--- config.mk ---
export PLATFORM = asap7
export DESIGN_NAME = uart_tx_framer
export DESIGN_NICKNAME = d
export VERILOG_FILES = /design/src/rtl/uart_tx_framer.sv
export SDC_FILE = /design/constraint.sdc
export NUM_CORES = 1
export LEC_CHECK = 0
export BUFFER_PORTS_ARGS = -buffer_cell BUFx3_ASAP7_75t_R
export CORE_ASPECT_RATIO = 0.75
export CORE_MARGIN = 1
export CORE_UTILIZATION = 54
export CORNER = WC
export CTS_CLUSTER_DIAMETER = 50
export DETAILED_ROUTE_END_ITERATION = 12
export PLACE_DENSITY = 0.78
export SETUP_SLACK_MARGIN = 10.0
export SLEW_MARGIN = 20
export SYNTH_ARGS = -nofsm -noshare
export SYNTH_HDL_FRONTEND = slang
export SYNTH_SLANG_ARGS = --single-unit
--- constraint.sdc ---
# times in ps, capacitances in fF
create_clock -name CLK -period 480 [get_ports CLK]
set_input_delay 48 -clock CLK [delete_from_list [all_inputs] [get_ports CLK]]
set_output_delay 48 -clock CLK [all_outputs]
set_load 0.5 [all_outputs]
--- src/rtl/uart_tx_framer.sv ---
// UART transmit framer: start bit, 5..MAX_DATA_WD data bits, optional parity,
// 1 or 2 stop bits, internal bit-period prescaler and a one-entry holding register.
module uart_tx_framer #(
    parameter int MAX_DATA_WD = 8,
    parameter int CNT_WD      = 4,
    parameter int PRESCALE_WD = 16
) (
    input  logic                   CLK,
    input  logic                   RST,
    input  logic [MAX_DATA_WD-1:0] P_DATA,
    input  logic                   Data_Valid,
    output logic                   Data_Ready,
    input  logic [CNT_WD-1:0]      data_len,
    input  logic                   par_en,
    input  logic                   par_typ,
    input  logic                   stop2,
    input  logic                   msb_first,
    input  logic [PRESCALE_WD-1:0] prescale,
    output logic                   TX_OUT,
    output logic                   Busy,
    output logic                   frame_done
);

    typedef enum logic [2:0] {IDLE, START, DATA, PARITY, STOP} state_t;

    state_t                 state_q, state_d;
    logic [MAX_DATA_WD-1:0] hold_q, hold_d;
    logic                   full_q, full_d;
    logic [MAX_DATA_WD-1:0] shift_q, shift_d;
    logic [CNT_WD-1:0]      bit_q, bit_d;
    logic [PRESCALE_WD-1:0] pre_cnt_q, pre_cnt_d;
    logic [PRESCALE_WD-1:0] pre_q, pre_d;
    logic                   tx_q, tx_d;
    logic                   done_q, done_d;
    logic                   par_en_q, par_en_d;
    logic                   par_bit_q, par_bit_d;
    logic                   stop2_q, stop2_d;

    logic [CNT_WD-1:0]      eff_len;
    logic [MAX_DATA_WD-1:0] field, field_rev;
    logic                   tick, load;

    // Field is always shifted out LSB first; MSB-first order is produced by
    // reversing the effective field at load time.
    always_comb begin
        eff_len = CNT_WD'(MAX_DATA_WD);
        if (data_len != '0 && data_len <= CNT_WD'(MAX_DATA_WD))
            eff_len = (data_len < CNT_WD'(5)) ? CNT_WD'(5) : data_len;
        field     = '0;
        field_rev = '0;
        for (int unsigned i = 0; i < MAX_DATA_WD; i++) begin
            if (i < 32'(eff_len)) begin
                field[i] = hold_q[i];
                for (int unsigned j = 0; j < MAX_DATA_WD; j++)
                    if (j == 32'(eff_len) - 1 - i) field_rev[i] = hold_q[j];
            end
        end
    end

    always_comb begin
        state_d   = state_q;
        hold_d    = hold_q;
        full_d    = full_q;
        shift_d   = shift_q;
        bit_d     = bit_q;
        pre_cnt_d = pre_cnt_q;
        pre_d     = pre_q;
        tx_d      = tx_q;
        done_d    = 1'b0;
        par_en_d  = par_en_q;
        par_bit_d = par_bit_q;
        stop2_d   = stop2_q;
        load      = 1'b0;
        tick      = (pre_cnt_q == '0);

        if (Data_Valid && !full_q) begin
            hold_d = P_DATA;
            full_d = 1'b1;
        end

        if (state_q != IDLE)
            pre_cnt_d = tick ? pre_q : pre_cnt_q - 1'b1;

        case (state_q)
            IDLE: load = full_q;
            START: if (tick) begin
                state_d = DATA;
                tx_d    = shift_q[0];
                shift_d = shift_q >> 1;
            end
            DATA: if (tick) begin
                if (bit_q != '0) begin
                    tx_d    = shift_q[0];
                    shift_d = shift_q >> 1;
                    bit_d   = bit_q - 1'b1;
                end else if (par_en_q) begin
                    state_d = PARITY;
                    tx_d    = par_bit_q;
                end else begin
                    state_d = STOP;
                    tx_d    = 1'b1;
                    bit_d   = CNT_WD'(stop2_q);
                end
            end
            PARITY: if (tick) begin
                state_d = STOP;
                tx_d    = 1'b1;
                bit_d   = CNT_WD'(stop2_q);
            end
            STOP: if (tick) begin
                if (bit_q != '0) begin
                    bit_d = bit_q - 1'b1;
                end else begin
                    done_d = 1'b1;
                    if (full_q) load = 1'b1;
                    else        state_d = IDLE;
                end
            end
            default: state_d = IDLE;
        endcase

        // Frame start: config is latched here and held for the whole frame.
        if (load) begin
            state_d   = START;
            tx_d      = 1'b0;
            full_d    = 1'b0;
            shift_d   = msb_first ? field_rev : field;
            bit_d     = eff_len - 1'b1;
            pre_cnt_d = prescale;
            pre_d     = prescale;
            par_en_d  = par_en;
            par_bit_d = (^field) ^ par_typ;
            stop2_d   = stop2;
        end
    end

    always_ff @(posedge CLK or negedge RST) begin
        if (!RST) begin
            state_q   <= IDLE;
            hold_q    <= '0;
            full_q    <= 1'b0;
            shift_q   <= '0;
            bit_q     <= '0;
            pre_cnt_q <= '0;
            pre_q     <= '0;
            tx_q      <= 1'b1;
            done_q    <= 1'b0;
            par_en_q  <= 1'b0;
            par_bit_q <= 1'b0;
            stop2_q   <= 1'b0;
        end else begin
            state_q   <= state_d;
            hold_q    <= hold_d;
            full_q    <= full_d;
            shift_q   <= shift_d;
            bit_q     <= bit_d;
            pre_cnt_q <= pre_cnt_d;
            pre_q     <= pre_d;
            tx_q      <= tx_d;
            done_q    <= done_d;
            par_en_q  <= par_en_d;
            par_bit_q <= par_bit_d;
            stop2_q   <= stop2_d;
        end
    end

    assign Data_Ready = ~full_q;
    assign Busy       = (state_q != IDLE);
    assign TX_OUT     = tx_q;
    assign frame_done = done_q;

endmodule

# Word level (Yosys, flattened, before mapping)
# Index checks and enable logic that the tools add are counted.
dict set report classes {
  addsub 11
  n_lt_le_gt_ge 10
  n_eq_ne 71
  muxes 125
  n_bitwise 2
  n_reduce_logical 26
}
# op n
set op_table {}
lappend op_table {{== test 3 x 32 -> 1 bit (first input constant)} 32}
lappend op_table {{== test 2 x 32 -> 1 bit (first input constant)} 16}
lappend op_table {{== test 1 x 32 -> 1 bit (first input constant)} 8}
lappend op_table {{logical NOT 32 bit} 8}
lappend op_table {{subtractor 32 x 3 -> 32 bit (second input constant)} 3}
lappend op_table {{2-to-1 mux 1 bit} 94}
lappend op_table {{subtractor 32 x 2 -> 32 bit (second input constant)} 2}
lappend op_table {{2-to-1 mux 16 bit} 3}
lappend op_table {{2-to-1 mux 8 bit} 5}
lappend op_table {{2-to-1 mux 4 bit} 9}
lappend op_table {{subtractor 32 x 1 -> 32 bit (second input constant)} 1}
lappend op_table {{2-to-1 mux 3 bit} 9}
lappend op_table {{inequality test 3 bit (second input constant)} 9}
lappend op_table {{logical NOT 16 bit} 1}
lappend op_table {{< comparator 3 x 4 -> 1 bit (first input constant)} 4}
lappend op_table {{one-hot mux 8 bit (2 select lines)} 1}
lappend op_table {{nonzero test 4 bit} 4}
lappend op_table {{subtractor 16 x 1 -> 16 bit (second input constant)} 1}
lappend op_table {{one-hot mux 3 bit (5 select lines)} 1}
lappend op_table {{one-hot mux 4 bit (3 select lines)} 1}
lappend op_table {{< comparator 1 x 4 -> 1 bit (first input constant)} 2}
lappend op_table {{< comparator 2 x 4 -> 1 bit (first input constant)} 2}
lappend op_table {{AND reduction 4 bit} 2}
lappend op_table {{AND reduction 8 bit} 1}
lappend op_table {{other kinds (21)} 26}
dict set report totals {
  regBits 61
  in_bits 35
  out_inout_bits 4
  word_cells 257
}

# Depth between registers and ports, before layout
# Gate-level depths: netlist (run 1).
dict set report depth {
  ltp_word 17
  ltp_mapped 9
  mapped_depth_nobuf 6
}

# Least setup slack after synthesis (run 1)
# OpenSTA, ideal clock, no wires.
dict set report synth_timing {
  path_type {reg-to-reg}
  startpoint {reg pre_cnt_q[1]}
  endpoint {reg pre_cnt_q[13]}
  setup_time_ps 40.1
  t_arrival_ps 465.1
  required_ps 439.9
  slack_ps -25.2
  path_stages_with_launch 9
  n_path_buf 2
  period_less_slack_ps 505.2
  path_cell_list {DFFASRHQNx1 -> AND5x2 -> AND5x2 -> AO21x1 -> BUFx6f -> NAND2x2 -> BUFx6f -> OA211x2 -> OAI22x1}
}
dict set report synth_between {
  elab_chain_len 4
  elab_cells_between_ends 8
  cone_classes {add/sub (1); mux (5); reduce/logical (2)}
}
# item line
set synth_lines {}
lappend synth_lines {{from (decl)} 31} ;# logic [PRESCALE_WD-1:0] pre_cnt_q, pre_cnt_d;
lappend synth_lines {{from (signal assigned)} 157} ;# pre_cnt_q <= pre_cnt_d;
lappend synth_lines {{subtractor 16 x 1 -> 16 bit or logical NOT 16 bit (tied branches)} {82, 74}}
lappend synth_lines {{2-to-1 mux 16 bit or 2-to-1 mux 1 bit (tied branches)} {82, 110}}
lappend synth_lines {{2-to-1 mux 16 bit or one-hot mux 1 bit (2 select lines) (tied branches)} {81, 84}}
lappend synth_lines {{2-to-1 mux 16 bit or nonzero test 2 bit (tied branches)} n/a}
# Several ways; a longest one is shown, not always the timed one. The select of a mux whose other input is x is not followed.
# A chain may end at the register's enable or synchronous reset.

# Worst setup path after layout (run 1)
dict set report layout_timing {
  startpoint {reg pre_cnt_q[3]}
  endpoint {reg pre_q[12]}
}
dict set report layout_between {
  elab_chain_len 3
}
# item line
set layout_lines {}
lappend layout_lines {{logical NOT 16 bit} 74} ;# tick = (pre_cnt_q == '0);
lappend layout_lines {{2-to-1 mux 1 bit} 110} ;# STOP: if (tick) begin
lappend layout_lines {{one-hot mux 1 bit (2 select lines)} 84} ;# case (state_q)
lappend layout_lines {{to (signal assigned)} 158} ;# pre_q <= pre_d;
lappend layout_lines {{to (decl)} 32} ;# logic [PRESCALE_WD-1:0] pre_q, pre_d;
# Every way passes these cells.

==> results of run 1 <==
==> final cells by class <==
type,count,share of cell area
Sequential cell,61,0.334
Clock inverter,2,0.00232
Multi-Input combinational cell,285,0.440
Clock buffer,13,0.0232
Tie cell,61,0.0386
Inverter,26,0.0164
Tap cell,64,0.0270
Timing Repair Buffer,102,0.118
==> stage by stage <==
stage | cells | setup TNS, ps
2_1_floorplan | 455 | -47.4
3_3_place_gp | 574 | 0
3_5_place_dp | 574 | 0
4_1_cts | 613 | 0
5_1_grt | 614 | 0
6_report | 614 | 0
==> routing by layer <==
layer  vias up  wire (µm)
M1        1641          -
M7           -          0
M2        2363        428
M5           0         32
M6           0          0
M3         339        532
M4          38        143
==> power by group through the flow <==
stage,registers (µW),clock network [µW],logic [µW]
after floorplan,237,0,236
after global placement,226,0,294
after detailed placement,227,0,297
after CTS,225,93.7,302
after global routing,228,96.9,317
final,225,92.4,303
==> worst max-delay path: cells and delay by family, from the launching register on <==
kind,cells,cell delay [ps]
buf+inv,1,52
simple gates,3,196
flops,1,93
compound gates,2,81
==> final timing paths <==
path	from	to	depth (start not counted)	slack [ps]
worst max-delay path	pre_cnt_q[3]	pre_q[12]	6	26
worst min-delay path	RST	hold_q[7]	2	-2
worst max register to register	pre_cnt_q[3]	pre_q[12]	6	26
worst min register to register	pre_q[9]	pre_q[9]	1	85
max in group asynchronous	RST	pre_cnt_q[15]	3	324
min in group CLK	prescale[4]	pre_q[4]	3	6
==> synth_stat cells <==
master / n
AND5x1: 1
AOI221x1: 7
DFFASRHQNx1: 61
AO21x1: 51
OA211x2: 12
OAI21x1: 9
AND4x1: 9
OR4x1: 1
AO32x1: 2
NAND2x2: 1
NOR3x1: 2
XNOR2x2: 10
TIEHIx1: 1
OR2x2: 3
OAI22x1: 3
AND2x4: 1
AND5x2: 2
BUFx2: 16
BUFx6f: 3
NAND2x1: 24
BUFx3: 2
OA21x2: 24
AOI22x1: 2
OA22x2: 2
AND2x2: 21
AND3x1: 29
BUFx4f: 2
AOI21x1: 13
OR3x1: 12
OA222x2: 4
INVx1: 26
AO221x1: 4
XOR2x2: 9
NOR2x1: 26
==> sequential cells by signal (all words and copies together) (netlist names) <==
register and count:
pre_cnt_q 16, pre_q 16, hold_q 8, shift_q 8, bit_q 4, state_q 3, TX_OUT 1, frame_done 1
full_q 1, par_bit_q 1, par_en_q 1, stop2_q 1
==> kinds of logic (layout without fill, tap and decap cells) <==
kind of cell              Yosys count  after routing  synth area share
xor gates and xnor gates           19             19            0.0538
and+or+nand+nor                   132            133             0.219
DFF                                61             61             0.409
other                               1             61          0.000773
buffers and inverters              49            143            0.0556
AOI/OAI and AO/OA                 133            133             0.262
==> timing repair <==
action / CTS / global route
setup endpoints to repair: 3 / 13
gates resized for setup: 0 / 3
hold buffers: 23 / 0
endpoints found under the hold margin: 66 / 0
pin swaps: 1 / 1
setup buffers: 1 / 0
cloned: 0 / 1
==> impl_table.tex, run 1 <==
\begin{tabular}{lr}
\hline
Metric & Value \\
\hline
\multicolumn{2}{l}{\textbf{Run status}} \\
Status & finished with violations \\
Violations in the final reports & hold timing \\
\multicolumn{2}{l}{\textbf{Die}} \\
Floorplan die area & 150 µm² \\
Initial core utilization & 0.556 \\
DIE HEIGHT & 10.9 µm \\
\# IOs & 39 \\
Width of the chip & 13.8 µm \\
Total core area & 102 µm² \\
FP Rows & 32 \\
\multicolumn{2}{l}{\textbf{Critical path}} \\
Maximum fanout along the worst path & 20 \\
Category of the worst setup path launch point & flip-flop \\
Req. time, crit path & 542 ps \\
Critical-path cell list & AND5x2 > AND5x2 > AO21x2 > AND2x4 > BUFx2 > AO21x1 \\
Arrival time reported for the critical path endpoint & 516 ps \\
Most frequent cell on the critical path & AND5x2 \\
Critical-path cell with the highest stage delay & DFFASRHQNx1 \\
Crit Path Category & flip-flop to flip-flop \\
Kind of end point of the critical path & flip-flop \\
Delay contributed by the slowest stage of the critical path & 93 ps \\
\multicolumn{2}{l}{\textbf{Drt}} \\
Number of violations reported at the end of detailed-routing iteration 0 & 119 \\
Via density per instance & 7.14 \\
Routed WL per cell & 1.85 µm \\
Routed vias & 4381 \\
DRC viols & 0 \\
Wirelength, routed & 1.14 mm \\
Count of nets left with antenna violations after detail routing & 0 \\
First-pass DRT Iterations & 3 \\
\multicolumn{2}{l}{\textbf{STA}} \\
Final number of max-transition violations & 0 \\
Setup violation total in the final timing report & 0 \\
Headroom to the max-slew limit & 0.358 \\
Achievable frequency & 2200 MHz \\
Final period demand of the worst path & 454 ps \\
Worst Clk Skew & 7.10 ps \\
Final Worst Setup Slack & 26.0 ps \\
Final Hold Violating Endpoints & 6 \\
Worst slack on hold paths & -1.60 ps \\
Least-Margin Pin Slew & 205 ps \\
RSZ-0062 raised after global routing & false \\
Fin crit share & 0.946 \\
\multicolumn{2}{l}{\textbf{Power and ir drop}} \\
Worst vdd rail ir drop & 0.00262 V \\
Clock power share & 0.149 \\
Share of power burned in registers & 0.362 \\
Pwr Density & 8970 nW/µm² \\
Final Power & 620 µW \\
Part of the power in combinational logic & 0.489 \\
Leak & 0.708 µW \\
Net switching power & 207 µW \\
Internal power & 412 µW \\
Switching portion of total power & 0.334 \\
\multicolumn{2}{l}{\textbf{Clocking}} \\
Buffer depth of the longest clock path & 2 \\
TritonCTS buffer count & 9 \\
Clock tree from TritonCTS & built \\
Clock tree sinks & 61 \\
Skew-Pair Late Insertion Delay & 92 ps \\
Number of levels in the clock H-tree & 3 \\
Clock-pin slew on the worst setup and hold paths & 32 ps \\
CTS Root Cell & BUFx4 \\
\multicolumn{2}{l}{\textbf{Hold path}} \\
Worst min-delay path category & input port to asynchronous set/reset pin \\
\multicolumn{2}{l}{\textbf{GRT}} \\
M2 GRT Util & 0.233 \\
Aggregate global-route resource usage & 0.0947 \\
M3 track demand over resource & 0.176 \\
Busiest layer in global routing & M2 \\
Wire length of the first global-routing pass & 1.87 mm \\
GR Layer Usage M4 & 0.0335 \\
Number of global-route vias before repair & 4018 \\
Total gr overflow & 0 \\
Largest net degree at the start of global routing & 37 \\
\multicolumn{2}{l}{\textbf{Placement}} \\
Placed instance area & 65.5 µm² \\
Routability Congestion & 0.581 \\
Detailed Place HPWL & 846 µm \\
Worst slack, placed & 7.63 ps \\
Buffers added on ports & 38 \\
\multicolumn{2}{l}{\textbf{Finish}} \\
Area Growth Syn to Fin & 22.2\% \\
Filler cell count & 525 \\
Nets@finish & 581 \\
Post-route cell area & 69.1 µm² \\
Fraction of layout cells with a size suffix above 1 & 0.378 \\
Footprint of the multi-input gates & 30.4 µm² \\
Antenna diode instance count & 0 \\
Register Area & 23.1 µm² \\
Post-route core utilization & 0.680 \\
Most used cells in the layout excluding fill and tap cells & DFFASRHQNx1 (61), TIEHIx1 (61), BUFx2 (58) \\
\multicolumn{2}{l}{\textbf{Synth}} \\
Ranking of synthesized cells by area & DFFASRHQNx1 (41\%), AO21x1 (7.9\%), AND3x1 (4.5\%) \\
Netlist area before placement & 56.6 µm² \\
Average cell area after synthesis & 0.143 µm² \\
Synth Warn \# & 1 \\
Post-synth top area cell & DFFASRHQNx1 \\
Number of unique standard cell types used by synthesis & 34 \\
Seq/Total Area, Yosys & 0.409 \\
Count of state elements after synthesis & 61 \\
Share of the synthesized area in the top cell type & 0.409 \\
Post-Synthesis Cells & 395 \\
\multicolumn{2}{l}{\textbf{Job}} \\
Number of max-cap violations & 0 \\
\hline
\end{tabular}
Note: power is estimated with default switching activity, not from simulation.
==> run 2: changes to the inputs <==
--- a/config.mk
+++ b/config.mk
@@ -13,6 +13,7 @@
 export CTS_CLUSTER_DIAMETER = 50
 export DETAILED_ROUTE_END_ITERATION = 12
 export PLACE_DENSITY = 0.78
+export RECOVER_POWER = 100
 export SETUP_SLACK_MARGIN = 10.0
 export SLEW_MARGIN = 20
 export SYNTH_ARGS = -nofsm -noshare
==> run 2 against run 1 <==
The flow now finishes without violations; maximum frequency shrank 1.2%; wire length increased by 0.35%; final cell count did not move; worst hold slack gained 7.0 ps; final area is 0.21% lower; global-route usage stayed put; first-iteration DRC count down 17%; register-to-register slack got worse by 6 ps; total power decreased by 0.16%; clock power about the same; combinational power barely moved; count of clock-buffer cells in the layout unchanged.
==> impl_table.tex, run 2 (synthesis results as in run 1) <==
\begin{tabular}{lr}
\hline
Metric & Value \\
\hline
\multicolumn{2}{l}{\textbf{Die}} \\
Initial core utilization & 0.556 \\
Floorplan die area & 150 µm² \\
Width of the chip & 13.8 µm \\
Total core area & 102 µm² \\
DIE HEIGHT & 10.9 µm \\
\# IOs & 39 \\
FP Rows & 32 \\
\multicolumn{2}{l}{\textbf{Finish}} \\
Antenna diode instance count & 0 \\
Largest registers ranked by flip-flop count & pre\_cnt\_q (16), pre\_q (16) \\
Most used cells in the layout excluding fill and tap cells & BUFx2 (66), DFFASRHQNx1 (61), TIEHIx1 (61) \\
Leading cell type in the layout, fill and taps excluded & BUFx2 \\
Filler cell count & 531 \\
Post-route core utilization & 0.678 \\
Fraction of layout cells with a size suffix above 1 & 0.378 \\
Final Non-Filler Cells & 614 \\
Nets@finish & 581 \\
Area Growth Syn to Fin & 21.9\% \\
\multicolumn{2}{l}{\textbf{STA}} \\
Worst Clk Skew & 6.85 ps \\
Setup violation total in the final timing report & 0 \\
Headroom to the max-slew limit & 0.233 \\
Least-Margin Pin Slew & 245 ps \\
Final period demand of the worst path & 460 ps \\
Final number of max-transition violations & 0 \\
Fin crit share & 0.957 \\
Final setup TNS & 0 ps \\
Final Hold Violating Endpoints & 0 \\
Achievable frequency & 2180 MHz \\
RSZ-0062 raised after global routing & false \\
\multicolumn{2}{l}{\textbf{Drt}} \\
DRC viols & 0 \\
Number of violations reported at the end of detailed-routing iteration 0 & 99 \\
Routed vias & 4408 \\
Via density per instance & 7.18 \\
Count of nets left with antenna violations after detail routing & 0 \\
Length of routed M4 wiring & 144 µm \\
First-pass DRT Iterations & 3 \\
Post-route M2 wirelength & 433 µm \\
DR WL M3 & 530 µm \\
Wirelength, routed & 1.14 mm \\
Routed WL per cell & 1.86 µm \\
\multicolumn{2}{l}{\textbf{Critical path}} \\
Arrival time reported for the critical path endpoint & 525 ps \\
Kind of end point of the critical path & flip-flop \\
R2R cell count & 7 \\
Maximum fanout along the worst path & 7 \\
Crit Path Category & flip-flop to flip-flop \\
Req. time, crit path & 545 ps \\
Category of the worst setup path launch point & flip-flop \\
\multicolumn{2}{l}{\textbf{Power and ir drop}} \\
Internal power & 412 µW \\
Clock power share & 0.149 \\
Switching portion of total power & 0.334 \\
Final Power & 619 µW \\
Worst vdd rail ir drop & 0.00263 V \\
Share of power burned in registers & 0.363 \\
Pwr Density & 8970 nW/µm² \\
Leak & 0.701 µW \\
Net switching power & 207 µW \\
Part of the power in combinational logic & 0.488 \\
\multicolumn{2}{l}{\textbf{Placement}} \\
Dpl cells & 574 \\
Detailed Place HPWL & 846 µm \\
Routability Congestion & 0.581 \\
Buffers added on ports & 38 \\
\multicolumn{2}{l}{\textbf{Run status}} \\
Status & finished, final reports clean \\
\multicolumn{2}{l}{\textbf{Hold path}} \\
Min-Delay Path Depth & 3 \\
Worst min-delay path category & input port to flip-flop \\
\multicolumn{2}{l}{\textbf{Clocking}} \\
Skew-Pair Late Insertion Delay & 92 ps \\
Clock tree sinks & 61 \\
Buffer depth of the longest clock path & 2 \\
CTS Root Cell & BUFx4 \\
TritonCTS buffer count & 9 \\
Number of levels in the clock H-tree & 3 \\
Clock tree from TritonCTS & built \\
Clock-pin slew on the worst setup and hold paths & 30 ps \\
\multicolumn{2}{l}{\textbf{GRT}} \\
Largest net degree at the start of global routing & 37 \\
Aggregate global-route resource usage & 0.0947 \\
Wire length of the first global-routing pass & 1.87 mm \\
Number of global-route vias before repair & 4018 \\
Total gr overflow & 0 \\
\multicolumn{2}{l}{\textbf{Job}} \\
Number of max-cap violations & 0 \\
\hline
\end{tabular}
-- run 2: cell type report --
type	count	area (µm²)	share of cell area
Clock buffer	13	1.60	0.0232
Clock inverter	2	0.160	0.00232
Inverter	26	1.14	0.0165
Multi-Input combinational cell	285	30.4	0.441
Sequential cell	61	23.1	0.335
Tap cell	64	1.87	0.0270
Tie cell	61	2.67	0.0387
Timing Repair Buffer	102	8.03	0.116
-- run 2: metrics by stage --
step,setup slack (ps),cell area [µm²],hold slack [ps]
2_1_floorplan,-15.8,59.5,5.16
3_3_place_gp,18.3,65.5,82.1
3_5_place_dp,7.63,65.5,82.3
4_1_cts,11.3,69.0,0.118
5_1_grt,9.75,69.0,0.779
6_report,20.5,69.0,5.36
-- run 2: worst paths after layout --
check	startpoint	end	slack, ps
min in group asynchronous	RST	hold_q[4]	24
max reg2reg	pre_cnt_q[3]	pre_cnt_q[2]	20
max in group asynchronous	RST	pre_cnt_q[15]	256
min reg2reg	pre_q[9]	pre_q[9]	85
min	prescale[4]	pre_q[4]	5
max	pre_cnt_q[3]	pre_cnt_q[2]	20
-- run 2: power by group through the flow --
stage | logic (µW) | registers (µW) | clock network (µW)
after detailed placement | 297 | 227 | 0
after global placement | 294 | 226 | 0
after CTS | 302 | 225 | 93.7
after floorplan | 236 | 237 | 0
after global routing | 316 | 228 | 96.9
final | 302 | 225 | 92.3
-- run 2: worst max-delay path, cell delays in order (launching register included) --
cell,delay (ps)
DFFASRHQNx1,93
AND5x2,76
AND5x2,59
AO21x2,49
BUFx2,53
AND3x1,48
AO21x1,28
AO21x1,28
-- run 2: routing by layer --
metal	global-route usage	vias up
M1	-	1641
M2	0.233	2395
M3	0.176	334
M4	0.0335	36
M5	0.0239	2
M6	0	0
M7	0	-
-- run 2: what timing repair did --
item / 4_1_cts / 5_1_grt
hold buffers: 23 / 0
hold endpoints to repair: 66 / 0
setup buffers: 1 / 0
cloned: 0 / 1
endpoints found under the setup margin: 3 / 13
pin swaps: 1 / 1
gates resized for setup: 0 / 3
==> run 3: changes to the inputs <==
--- a/config.mk
+++ b/config.mk
@@ -7,12 +7,13 @@
 export LEC_CHECK = 0
 export BUFFER_PORTS_ARGS = -buffer_cell BUFx3_ASAP7_75t_R
 export CORE_ASPECT_RATIO = 0.75
-export CORE_MARGIN = 1
-export CORE_UTILIZATION = 54
+export CORE_MARGIN = 1.5
+export CORE_UTILIZATION = 55
 export CORNER = WC
 export CTS_CLUSTER_DIAMETER = 50
 export DETAILED_ROUTE_END_ITERATION = 12
-export PLACE_DENSITY = 0.78
+export GPL_TIMING_DRIVEN = 0
+export PLACE_DENSITY = 0.76
 export RECOVER_POWER = 100
 export SETUP_SLACK_MARGIN = 10.0
 export SLEW_MARGIN = 20
==> constraint.sdc (replaced) <==
# times in ps, capacitances in fF
create_clock -name CLK -period 462 [get_ports CLK]
set_input_delay 46.2 -clock CLK [delete_from_list [all_inputs] [get_ports CLK]]
set_output_delay 46.2 -clock CLK [all_outputs]
set_load 0.5 [all_outputs]
==> run 3 against run 2 <==
The run now ends with slew limit, setup timing unresolved; worst setup slack worse by 38 ps; sequential power up 8%; largest power group unchanged; register-to-register slack worse by 38 ps; final cell count up 2.3%; final area up 3.1%; maximum frequency down 4.3%; combinational power up 6.6%; count of clock-buffer cells in the layout up 3; wire length up 10%; sequential cell count unchanged; die area up 15%; clock skew down 0.72 ps.
==> impl_table.tex, run 3 (synthesis results as in run 1) <==
\begin{tabular}{lr}
\hline
Metric & Value \\
\hline
\multicolumn{2}{l}{\textbf{Die}} \\
\# IOs & 39 \\
Floorplan die area & 173 µm² \\
DIE HEIGHT & 11.8 µm \\
Width of the chip & 14.7 µm \\
Initial core utilization & 0.562 \\
FP Rows & 32 \\
Total core area & 101 µm² \\
\multicolumn{2}{l}{\textbf{Clocking}} \\
Buffer depth of the longest clock path & 2 \\
Clock tree from TritonCTS & built \\
Number of levels in the clock H-tree & 3 \\
CTS Root Cell & BUFx4 \\
TritonCTS buffer count & 9 \\
Skew-Pair Late Insertion Delay & 90 ps \\
Clock-pin slew on the worst setup and hold paths & 31 ps \\
Clock tree sinks & 61 \\
\multicolumn{2}{l}{\textbf{Critical path}} \\
Crit Path Category & flip-flop to flip-flop \\
R2R cell count & 9 \\
Arrival time reported for the critical path endpoint & 536 ps \\
Number of cells on the critical path & 9 \\
Delay contributed by the slowest stage of the critical path & 90 ps \\
Maximum fanout along the worst path & 5 \\
Largest delay contributor family on the critical path & simple AND/OR/NAND/NOR gates \\
Critical-path cell list & BUFx6f > AND5x2 > AND5x2 > AO21x1 > BUFx6f > NAND2x2 > BUFx6f > OA211x2 > OAI22x1 \\
Category of the worst setup path launch point & flip-flop \\
Req. time, crit path & 518 ps \\
Buffering stage count on the worst path with inverters included & 3 \\
Most frequent cell on the critical path & BUFx6f \\
Kind of end point of the critical path & flip-flop \\
Critical-path cell with the highest stage delay & DFFASRHQNx1 \\
\multicolumn{2}{l}{\textbf{Power and ir drop}} \\
Final Power & 660 µW \\
Pwr Density & 9270 nW/µm² \\
Leak & 0.771 µW \\
Worst vdd rail ir drop & 0.00215 V \\
\multicolumn{2}{l}{\textbf{GRT}} \\
Total gr overflow & 0 \\
M2 GRT Util & 0.223 \\
Busiest layer in global routing & M2 \\
Wire length of the first global-routing pass & 2.02 mm \\
GR Layer Usage M4 & 0.0301 \\
Number of global-route vias before repair & 4082 \\
M3 track demand over resource & 0.170 \\
Largest net degree at the start of global routing & 62 \\
Aggregate global-route resource usage & 0.0905 \\
\multicolumn{2}{l}{\textbf{Drt}} \\
Routed WL per cell & 2.01 µm \\
Routed vias & 4487 \\
Number of violations reported at the end of detailed-routing iteration 0 & 101 \\
Wirelength, routed & 1.26 mm \\
Post-route M2 wirelength & 476 µm \\
Length of routed M4 wiring & 153 µm \\
Via density per instance & 7.14 \\
Count of nets left with antenna violations after detail routing & 0 \\
DRC viols & 0 \\
DR WL M3 & 591 µm \\
First-pass DRT Iterations & 4 \\
\multicolumn{2}{l}{\textbf{STA}} \\
Final number of max-transition violations & 62 \\
Final period demand of the worst path & 480 ps \\
Fin crit share & 1.04 \\
Setup violation total in the final timing report & 28 \\
Final setup TNS & -180 ps \\
Worst Clk Skew & 6.13 ps \\
RSZ-0062 raised after global routing & true \\
Worst slack on hold paths & 3.35 ps \\
Least-Margin Pin Slew & 411 ps \\
Headroom to the max-slew limit & -0.285 \\
Achievable frequency & 2080 MHz \\
Final Hold Violating Endpoints & 0 \\
Final Worst Setup Slack & -17.9 ps \\
\multicolumn{2}{l}{\textbf{Job}} \\
Number of max-cap violations & 0 \\
\multicolumn{2}{l}{\textbf{Finish}} \\
Fraction of layout cells with a size suffix above 1 & 0.401 \\
Most used cells in the layout excluding fill and tap cells & BUFx2 (68), DFFASRHQNx1 (61), TIEHIx1 (61) \\
Leading cell type in the layout, fill and taps excluded & BUFx2 \\
Area Growth Syn to Fin & 25.7\% \\
Largest registers ranked by flip-flop count & pre\_cnt\_q (16), pre\_q (16) \\
Nets@finish & 594 \\
Post-route core utilization & 0.706 \\
Antenna diode instance count & 0 \\
\multicolumn{2}{l}{\textbf{Placement}} \\
Detailed Place HPWL & 853 µm \\
Routability Congestion & 0.543 \\
Buffers added on ports & 37 \\
\multicolumn{2}{l}{\textbf{Run status}} \\
Status & finished with violations \\
Violations in the final reports & slew limit, setup timing \\
\multicolumn{2}{l}{\textbf{Hold path}} \\
Min-Delay Path Depth & 3 \\
Worst min-delay path category & input port to flip-flop \\
\hline
\end{tabular}
run 3: cell count changes in the layout (fill, tap and decap cells not counted), moves of 2 or more:
| cell | change |
|---|---|
| BUFx3 | +6 |
| BUFx6f | +5 |
| AND3x1 | -2 |
| BUFx10 | -2 |
| BUFx12f | +2 |
| BUFx2 | +2 |
| BUFx8 | +2 |
| NOR2x1 | -2 |
| NOR2x2 | +2 |
run 3: layout make-up:
cell class / instances / area, µm²
Inverter: 26 / 1.14
Fill cell: 533 / 29.6
Timing Repair Buffer: 92 / 7.32
Clock buffer: 16 / 1.76
Tap cell: 64 / 1.87
Multi-Input combinational cell: 285 / 30.7
Sequential cell: 61 / 23.1
Buffer: 23 / 2.54
Tie cell: 61 / 2.67
run 3: final timing paths:
kind                         startpoint             to  slack, ps
max in group asynchronous           RST         TX_OUT        228
setup / recovery           pre_cnt_q[0]  pre_cnt_q[13]        -18
hold / removal              prescale[4]       pre_q[4]          3
min in group asynchronous           RST   pre_cnt_q[2]         71
hold reg to reg               pre_q[11]      pre_q[11]         83
setup reg to reg           pre_cnt_q[0]  pre_cnt_q[13]        -18
run 3: worst min-delay path, stage by stage:
cell	delay, ps
BUFx3	21
AND3x1	24
AO21x1	27
run 3: power by group:
group | internal (µW) | switching, µW | leakage (µW) | total (µW)
clock | 52.2 | 43.1 | 0.0295 | 95.4
combinational | 188 | 134 | 0.592 | 322
sequential | 198 | 43.8 | 0.150 | 242
run 3: repair_timing:
item | 4_1_cts | 5_1_grt
gates resized for setup | 10 | 9
setup buffers | 26 | 3
pin swaps | 2 | 2
setup endpoints to repair | 53 | 52
hold buffers | 21 | 3
gates cloned | 3 | 0
hold endpoints to repair | 31 | 8
run 3: routing by layer:
layer,up-vias,part of all wire
M7,-,0
M3,337,0.47
M2,2440,0.38
M6,0,0
M4,42,0.12
M5,0,0.030
M1,1668,-
run 3: stage by stage:
| stage | worst slack (ps) | cell area [µm²] | std cells |
|---|---|---|---|
| after floorplan | -33.8 | 59.5 | 455 |
| after global placement | -71.2 | 64.6 | 556 |
| after detailed placement | -73.5 | 64.6 | 556 |
| after CTS | -12.9 | 70.3 | 622 |
| after global routing | -27.2 | 71.2 | 628 |
| final | -17.9 | 71.2 | 628 |
